===== config.mk =====
export PLATFORM = asap7
export DESIGN_NAME = inst_prefetch_queue
export DESIGN_NICKNAME = d
export VERILOG_FILES = /design/src/rtl/fetch_pkg.sv /design/src/rtl/inst_prefetch_queue_sync_fifo.sv /design/src/rtl/inst_prefetch_queue.sv
export SDC_FILE = /design/constraint.sdc
export NUM_CORES = 1
export LEC_CHECK = 0
export BUFFER_PORTS_ARGS = -buffer_cell BUFx4_ASAP7_75t_R
export CAP_MARGIN = 15
export CORE_MARGIN = 1.5
export CORE_UTILIZATION = 54
export CORNER = WC
export CTS_BUF_LIST = BUFx16f_ASAP7_75t_R
export DETAILED_ROUTE_END_ITERATION = 8
export PLACE_DENSITY = 0.78
export SLEW_MARGIN = 10
export SYNTH_ARGS = -nofsm -noshare
export SYNTH_HDL_FRONTEND = slang
export SYNTH_SLANG_ARGS = --single-unit

===== constraint.sdc =====
# times in ps, capacitances in fF
create_clock -name clk -period 370 [get_ports clk]
set_clock_uncertainty 5 [all_clocks]
set_input_delay 18.5 -clock clk [delete_from_list [all_inputs] [get_ports clk]]
set_output_delay 18.5 -clock clk [all_outputs]
set_load 2 [all_outputs]

===== src/rtl/fetch_pkg.sv =====
// Shared constants and types for the instruction fetch / prefetch queue.
package fetch_pkg;

  localparam int unsigned DEF_ADDRESS_WIDTH    = 5;
  localparam int unsigned DEF_INSTRUCTION_SIZE = 32;
  localparam int unsigned PC_W                 = DEF_ADDRESS_WIDTH + 1;

  typedef struct packed {
    logic [PC_W-1:0]                 pc;
    logic [DEF_INSTRUCTION_SIZE-1:0] instruction;
  } fetch_entry_t;

  localparam logic [DEF_INSTRUCTION_SIZE-1:0] NOP = '0;

endpackage


===== src/rtl/inst_prefetch_queue_sync_fifo.sv =====
// Power-of-two synchronous FIFO with count and head output.
// A flush takes priority over push and pop.
module sync_fifo #(
  parameter int unsigned WIDTH = 8,
  parameter int unsigned DEPTH = 4
) (
  input  logic                   i_clk,
  input  logic                   i_rst,
  input  logic                   i_flush,
  input  logic                   i_push,
  input  logic [WIDTH-1:0]       i_data,
  input  logic                   i_pop,
  output logic [WIDTH-1:0]       o_head,
  output logic [$clog2(DEPTH):0] o_count
);

  localparam int unsigned PTR_W = $clog2(DEPTH);
  localparam int unsigned CNT_W = PTR_W + 1;

  logic [WIDTH-1:0] r_mem [DEPTH];
  logic [PTR_W-1:0] r_wr_ptr;
  logic [PTR_W-1:0] r_rd_ptr;
  logic [CNT_W-1:0] r_count;

  logic w_empty;
  logic w_full;
  logic w_pop;
  logic w_push;

  assign w_empty = (r_count == '0);
  assign w_full  = (r_count == CNT_W'(DEPTH));
  assign w_pop   = i_pop && !w_empty;
  // A full queue may still accept a push when the head leaves in the same cycle.
  assign w_push  = i_push && (!w_full || w_pop);

  always_ff @(posedge i_clk) begin
    if (w_push) begin
      r_mem[r_wr_ptr] <= i_data;
    end
  end

  always_ff @(posedge i_clk) begin
    if (i_rst || i_flush) begin
      r_wr_ptr <= '0;
      r_rd_ptr <= '0;
      r_count  <= '0;
    end else begin
      if (w_push) begin
        r_wr_ptr <= r_wr_ptr + 1'b1;
      end
      if (w_pop) begin
        r_rd_ptr <= r_rd_ptr + 1'b1;
      end
      if (w_push && !w_pop) begin
        r_count <= r_count + 1'b1;
      end else if (w_pop && !w_push) begin
        r_count <= r_count - 1'b1;
      end
    end
  end

  assign o_head  = r_mem[r_rd_ptr];
  assign o_count = r_count;

endmodule


===== src/rtl/inst_prefetch_queue.sv =====
// Fetch stage: owns the fetch PC, issues sequential reads to a 1-cycle
// synchronous instruction memory and queues {pc, instruction} for decode.
module inst_prefetch_queue
  import fetch_pkg::*;
#(
  parameter int unsigned ADDRESS_WIDTH    = DEF_ADDRESS_WIDTH,
  parameter int unsigned INSTRUCTION_SIZE = DEF_INSTRUCTION_SIZE,
  parameter int unsigned DEPTH            = 4
) (
  input  logic                        clk,
  input  logic                        rst,
  output logic                        imem_req,
  output logic [ADDRESS_WIDTH:0]      imem_addr,
  input  logic [INSTRUCTION_SIZE-1:0] imem_rdata,
  input  logic                        redirect_valid,
  input  logic [ADDRESS_WIDTH:0]      redirect_pc,
  output logic                        out_valid,
  output logic [INSTRUCTION_SIZE-1:0] out_instruction,
  output logic [ADDRESS_WIDTH:0]      out_pc,
  input  logic                        out_ready,
  output logic [$clog2(DEPTH):0]      occupancy
);

  localparam int unsigned PCW     = ADDRESS_WIDTH + 1;
  localparam int unsigned CNT_W   = $clog2(DEPTH) + 1;
  localparam int unsigned ENTRY_W = PCW + INSTRUCTION_SIZE;

  logic [PCW-1:0]     r_fetch_pc;
  logic               r_inflight;
  logic [PCW-1:0]     r_inflight_pc;

  logic [CNT_W-1:0]   w_count;
  logic [CNT_W:0]     w_committed;
  logic               w_credit;
  logic               w_req;
  logic               w_valid;
  logic               w_pop;
  logic [ENTRY_W-1:0] w_push_entry;
  logic [ENTRY_W-1:0] w_head_entry;

  // Credit counts queued plus in-flight words; a same-cycle pop gives no credit.
  assign w_committed = {1'b0, w_count} + (CNT_W+1)'(r_inflight);
  assign w_credit    = (w_committed < (CNT_W+1)'(DEPTH));
  assign w_req       = !rst && !redirect_valid && w_credit;

  always_ff @(posedge clk) begin
    if (rst) begin
      r_fetch_pc    <= '0;
      r_inflight    <= 1'b0;
      r_inflight_pc <= '0;
    end else if (redirect_valid) begin
      r_fetch_pc <= redirect_pc;
      r_inflight <= 1'b0;
    end else if (w_req) begin
      r_inflight    <= 1'b1;
      r_inflight_pc <= r_fetch_pc;
      r_fetch_pc    <= r_fetch_pc + 1'b1;
    end else begin
      r_inflight <= 1'b0;
    end
  end

  assign w_push_entry = {r_inflight_pc, imem_rdata};
  assign w_valid      = (w_count != '0);
  assign w_pop        = w_valid && out_ready;

  // Redirect flushes the queue, dropping both the response and the pop of this cycle.
  sync_fifo #(
    .WIDTH (ENTRY_W),
    .DEPTH (DEPTH)
  ) u_fifo (
    .i_clk   (clk),
    .i_rst   (rst),
    .i_flush (redirect_valid),
    .i_push  (r_inflight),
    .i_data  (w_push_entry),
    .i_pop   (w_pop),
    .o_head  (w_head_entry),
    .o_count (w_count)
  );

  assign imem_req        = w_req;
  assign imem_addr       = r_fetch_pc;
  assign out_valid       = w_valid;
  assign occupancy       = w_count;
  assign out_pc          = w_valid ? w_head_entry[ENTRY_W-1 -: PCW] : '0;
  assign out_instruction = w_valid ? w_head_entry[INSTRUCTION_SIZE-1:0]
                                   : INSTRUCTION_SIZE'(NOP);

endmodule


==> results.cfg, run 1 <==
[timing]
setup_viol = 198
fin_hold_ws_ps = -2.37
timing.max_slew.rel_slack = 0.433
finalHoldViolCount = 2
rsz0062_at_grt = true
period_needed_ps = 444
worst_pin_slew_ps = 182
tns_ps = -6982
slew_violations = 0
fmax_mhz = 2250
timing.final.crit_share = 1.20
setup_slack_ps = -74.3

[place]
io_buffers = 90
place_inst = 1144
hpwl_mm = 1.64
place_area_um2 = 134
gp_congestion = 0.550
dp_slack_ps = -15.9

[detailed_routing]
drt_pass1_iterations = 4
num_vias = 9500
dr_wl_m4_um = 326
top_layer_used = M5
vias_per_cell = 7.49
wl_mm = 2.91
antenna_left = 0
wl_m3_mm = 1.50
drt_iter0_markers = 215
wl_per_cell_um = 2.29
wl_m2_um = 996
route.detailed.drc = 0

[clock_tree]
cts_sinks = 174
ctsHtreeMaxLevel = 4
clk_root_buffer_cell = BUFx16f
cts_tree = built
tritoncts.num_buffers = 17
clock_latency_ps = 88
ctsLongestPathBuffers = 2
path_clk_slew_ps = 18

[die]
dieArea_um2 = 327
initial_utilization = 0.549
ios = 91
die_x_um = 18.1
placementRows = 55
core_area_um2 = 224
die_h_um = 18.1

[layout]
final_cell_area_um2 = 157
final_core_util = 0.702
fin_cells = 1269
syn_to_final_growth_pct = 28.0
fillCellCount = 966
drive_above_1_share = 0.437
nets = 1188
diodes = 0

[yosys]
yosysWarnings = 1
syn_inst = 979
syn_area_um2 = 123
ys.flop_type = DFFHQNx1
syn_area_per_cell_um2 = 0.125
ys_ff_latch = 174
async_reset_ff_frac = 0
ys_seq_area_frac = 0.413
syn_nets = 1021
synth.distinct_cells = 35

[critical_path]
r2r_start = u_fifo.o_count[0]$_SDFFE_PP0P_
startpoint_type = flop
required_ps = 347
cp_slowest_stage_delay_ps = 122
reg2reg_depth = 9
r2r_slack_ps = -49
path_cells = BUFx12f, BUFx12f, OA211x2, OA21x2, BUFx6f
path_depth = 5
crit_fanout = 20
critical_path_class = flop to primary output
path_buf_inv = 3
cp_top_family = flip-flops
crit_slowest_cell = DFFHQNx3
cp.arrival_ps = 421
crit_path_end_kind = primary output
r2r_end = u_fifo.r_mem[0][0]$_DFFE_PP_
critPathCapture = out_instruction[26]
crit_top_cell = BUFx12f

[pwr]
power.leakage_nw = 2560
power_density_nw_per_um2 = 7590
max-vdd-ir-drop_uv = 4610
power_mw = 1.19

[status]
violations = hold timing, setup timing
status = finished with violations

[global_route]
grt_pass1_vias = 8334
grt_pass1_wl_mm = 4.12
grt_use_total = 0.0963
globalRouteOverflowTotal = 0
grt_max_degree = 60

[job]
maxCapViolCount = 0

[hold_path]
hold_class = input pin to flop
-- layout make-up --
cell class	count	area, um^2	share of cell area
Multi-Input combinational cell	583	59.4	0.378
Sequential cell	174	50.8	0.323
Timing Repair Buffer	242	31.7	0.201
Inverter	128	5.69	0.0362
Clock buffer	17	5.45	0.0347
Tap cell	110	3.21	0.0204
Clock inverter	15	1.01	0.00640
-- tightest hold or removal path, delay by kind of cell --
family | cells | cell delay [ps]
buffers and inverters | 2 | 53
AO/OA/AOI/OAI | 2 | 38
-- kinds of logic (layout without fill, tap and decap cells) --
group	Yosys count	after routing	share of synthesized area
compound gates	347	347	0.304
xor+xnor	2	2	0.00261
buf+inv	222	402	0.111
flops	174	174	0.413
simple gates	234	234	0.169
-- cell usage after synthesis, types with 3 or more instances --
| cell type | count | area share |
|---|---|---|
| AO21x2 | 38 | 0.032 |
| OAI21x1 | 3 | 0.0028 |
| BUFx3 | 6 | 0.0043 |
| AO21x1 | 68 | 0.048 |
| NOR2x1 | 8 | 0.0057 |
| OA21x2 | 81 | 0.067 |
| INVx1 | 126 | 0.045 |
| AND2x2 | 5 | 0.0036 |
| OA211x2 | 83 | 0.079 |
| AND3x1 | 86 | 0.061 |
| DFFHQNx1 | 174 | 0.41 |
| BUFx6f | 11 | 0.013 |
| AOI211x1 | 3 | 0.0043 |
| OR3x1 | 35 | 0.025 |
| OR4x1 | 3 | 0.0025 |
| AOI21x1 | 59 | 0.056 |
| NAND2x1 | 89 | 0.063 |
| BUFx4f | 4 | 0.0038 |
| AO32x1 | 4 | 0.0038 |
| BUFx2 | 72 | 0.043 |
-- per-layer routing --
| layer | GRT usage | vias to the layer above |
|---|---|---|
| M1 | - | 3641 |
| M2 | 0.222 | 5100 |
| M3 | 0.198 | 674 |
| M4 | 0.0230 | 85 |
| M5 | 0.0251 | 0 |
| M6 | 0 | 0 |
| M7 | 0 | - |
-- registers in the layout, summed over array words and instances (netlist names), named ones only --
register	flops
u_fifo.r_wr_ptr	2
imem_addr	6
r_inflight_pc	6
r_inflight	1
u_fifo.r_rd_ptr	2
u_fifo.r_mem	152
u_fifo.o_count	3
-- cells in the final DEF (no fill, tap or decap), types with 2 or more instances in the layout --
| cell type | synthesis | routed |
|---|---|---|
| AO22x1 | 2 | 2 |
| XNOR2x2 | 2 | 2 |
| AO32x1 | 4 | 4 |
| BUFx4 | 1 | 50 |
| BUFx6f | 11 | 83 |
| DFFHQNx1 | 174 | 172 |
| OAI21x1 | 3 | 3 |
| NOR2x1 | 8 | 8 |
| BUFx2 | 72 | 59 |
| DFFHQNx3 | 0 | 2 |
| AO22x2 | 2 | 2 |
| OA21x2 | 81 | 81 |
| BUFx12f | 0 | 32 |
| AND2x4 | 1 | 4 |
| NAND2x1 | 89 | 82 |
| AND3x1 | 86 | 86 |
| AO21x1 | 68 | 68 |
| AND4x1 | 2 | 2 |
| BUFx4f | 4 | 3 |
| INVx2 | 2 | 12 |
| OR3x1 | 35 | 35 |
| OA211x2 | 83 | 83 |
| BUFx3 | 6 | 12 |
| INVx1 | 126 | 124 |
| AOI21x1 | 59 | 59 |
| INVx5 | 0 | 2 |
| BUFx16f | 0 | 17 |
| BUFx5 | 0 | 3 |
| OR4x1 | 3 | 3 |
| AO21x2 | 38 | 38 |
| AOI211x1 | 3 | 3 |
| AND2x2 | 5 | 2 |
| NAND2x2 | 0 | 7 |
| OR2x2 | 2 | 2 |
| INVx3 | 0 | 5 |
-- how the worst min path moves through the flow --
stage	end	start	slack, ps	cells after the start
floorplan	u_fifo.r_mem[1][0]$_DFFE_PP_	imem_rdata[0]	26	1
global placement	u_fifo.r_mem[1][25]$_DFFE_PP_	imem_rdata[25]	68	2
detailed placement	u_fifo.r_mem[1][27]$_DFFE_PP_	imem_rdata[27]	68	2
CTS	imem_addr[0]$_SDFFE_PP0P_	redirect_valid	1	4
global route	imem_addr[2]$_SDFFE_PP0P_	redirect_pc[2]	0.6	3
finish	imem_addr[0]$_SDFFE_PP0P_	redirect_valid	-2	4
-- power breakdown --
part / total [mW] / internal (mW) / switching (mW) / leakage, nW
Combinational: 0.194 / 0.119 / 0.0728 / 1930
Sequential: 0.561 / 0.520 / 0.0399 / 499
Clock: 0.438 / 0.256 / 0.182 / 134
-- repair_timing --
item,in CTS,in global routing
resized for setup,129,131
endpoints found under the hold margin,60,2
hold buffers,34,2
pin swaps,23,99
setup endpoints to repair,111,201
cloned,9,22
setup buffers,11,16
Power figures use the tool's default switching activity.
==> run 2, diff against run 1 <==
--- a/config.mk
+++ b/config.mk
@@ -12,6 +12,8 @@
 export CORNER = WC
 export CTS_BUF_LIST = BUFx16f_ASAP7_75t_R
 export DETAILED_ROUTE_END_ITERATION = 8
+export GPL_ROUTABILITY_DRIVEN = 0
+export MAX_ROUTING_LAYER = M5
 export PLACE_DENSITY = 0.78
 export SLEW_MARGIN = 10
 export SYNTH_ARGS = -nofsm -noshare
==> run 2 against run 1 <==
- the flow finishes with violations (setup timing)
- largest cell class unchanged
- global-route usage increased by 2.8 points
- final cell count about the same
- highest routed layer unchanged
- critical path depth unchanged
- power increased by 5.0%
- critical path type unchanged
- wire length decreased by 0.14%
- via count decreased by 0.48%
- largest power group unchanged
- die area unchanged
- utilization increased by 0.12 points
- sequential power about the same
- combinational power decreased by 3%
==> results.cfg, run 2 (synthesis gave the netlist of run 1 again) <==
[die]
ios = 91
dieArea_um2 = 327
placementRows = 55
core_area_um2 = 224
initial_utilization = 0.549
die_h_um = 18.1
die_x_um = 18.1

[place]
hpwl_mm = 1.64
place_inst = 1144
io_buffers = 90

[layout]
most-common-layout-cells = DFFHQNx1, INVx1, AND3x1
final_core_util = 0.704
drive_above_1_share = 0.435
final_common_cell = DFFHQNx1
largest_reg_flops = 152
syn_to_final_growth_pct = 28.2
diodes = 0
regMostFlops = u_fifo.r_mem
nets = 1187
fin_cells = 1268

[clock_tree]
cts_tree = built
cts_sinks = 174
clock_latency_ps = 85
path_clk_slew_ps = 19
ctsHtreeMaxLevel = 4
clk_root_buffer_cell = BUFx16f
ctsLongestPathBuffers = 2
tritoncts.num_buffers = 17

[global_route]
grt_use_total = 0.124
grt_pass1_vias = 8254
grt_pass1_wl_mm = 4.06
globalRouteOverflowTotal = 0
grt_max_degree = 60

[critical_path]
crit_fanout = 9
crit_path_end_kind = primary output
critical_path_class = flop to primary output
startpoint_type = flop
required_ps = 347
cp.arrival_ps = 422

[status]
status = finished with violations
violations = setup timing

[detailed_routing]
route.detailed.drc = 0
wl_m3_mm = 1.48
vias_per_cell = 7.46
num_vias = 9454
wl_per_cell_um = 2.29
drt_pass1_iterations = 4
drt_iter0_markers = 202
dr_wl_m4_um = 310
wl_mm = 2.90
wl_m2_mm = 1.02
antenna_left = 0

[timing]
worst_pin_slew_ps = 178
rsz0062_at_grt = true
period_needed_ps = 446
timing.final.crit_share = 1.20
finalHoldViolCount = 0
setup_viol = 202
fmax_mhz = 2240
fin_hold_ws_ps = 0.252
slew_violations = 0
setup_slack_ps = -75.8
timing.max_slew.rel_slack = 0.443

[pwr]
power.leakage_nw = 2550
max-vdd-ir-drop_uv = 4600
power_density_nw_per_um2 = 7950

[job]
maxCapViolCount = 0

[hold_path]
hold_class = input pin to flop
run 2: changes by cell type in the layout (fill, tap and decap cells not counted), moves of 2 or more:
cell | before | now
BUFx6f | 83 | 85
INVx3 | 5 | 3
BUFx16f | 17 | 22
BUFx12f | 32 | 26
INVx6 | 0 | 3
NAND2x2 | 7 | 5
INVx2 | 12 | 8
NAND2x1 | 82 | 84
run 2: final cells by class:
class / count / area [um^2]
fillers: 950 / 66.3
well taps: 110 / 3.21
flip-flops and latches: 174 / 50.8
repair buffers: 241 / 30.9
inverters: 128 / 5.69
multi-input cells: 583 / 59.2
clock buffers: 21 / 6.74
clock inverters: 11 / 0.875
run 2: path summary, 6_finish.rpt:
path,from,end,slack [ps],cells after the start
hold reg to reg,u_fifo.r_mem[2][37]$_DFFE_PP_,u_fifo.r_mem[2][37]$_DFFE_PP_,74,1
hold / removal,redirect_valid,imem_addr[0]$_SDFFE_PP0P_,0.3,4
setup / recovery,flop,out_instruction[9],-76,5
setup reg to reg,u_fifo.o_count[0]$_SDFFE_PP0P_,imem_addr[1]$_SDFFE_PP0P_,-47,9
run 2: metal layers:
metal,global-route usage,share of wire,up-vias
M1,-,-,3640
M2,0.219,0.35,5068
M3,0.198,0.51,652
M4,0.0217,0.11,94
M5,0.0257,0.033,0
M6,-,0,0
M7,-,0,-
run 2: report_power, final:
| group | total (mW) | leakage, nW | switching, mW | internal [mW] |
|---|---|---|---|---|
| combinational | 0.189 | 1890 | 0.0717 | 0.115 |
| sequential | 0.561 | 499 | 0.0398 | 0.520 |
| clock | 0.503 | 162 | 0.190 | 0.313 |
run 2: timing repair:
| item | 4_1_cts | 5_1_grt |
|---|---|---|
| pin swaps | 39 | 89 |
| setup buffers | 12 | 14 |
| gates cloned | 8 | 23 |
| hold buffers | 34 | 3 |
| setup endpoints to repair | 103 | 206 |
| endpoints found under the hold margin | 64 | 3 |
| gates resized for setup | 135 | 112 |
run 2: critical path, cell delays in order, from the launching register on:
cell,delay (ps)
DFFHQNx3,128
BUFx12f,47
BUFx12f,36
OA211x2,49
OA21x2,40
BUFx6f,27
run 2: metrics by stage:
step	worst slack [ps]	power [mW]	TNS (ps)	area, um^2
global placement	-9.78	0.735	-189	134
global route	-82.8	1.28	-8704	157
floorplan	-12.5	0.707	-347	123
detailed placement	-15.9	0.738	-385	134
finish	-75.8	1.25	-6625	157
CTS	-73.3	1.24	-2620	149
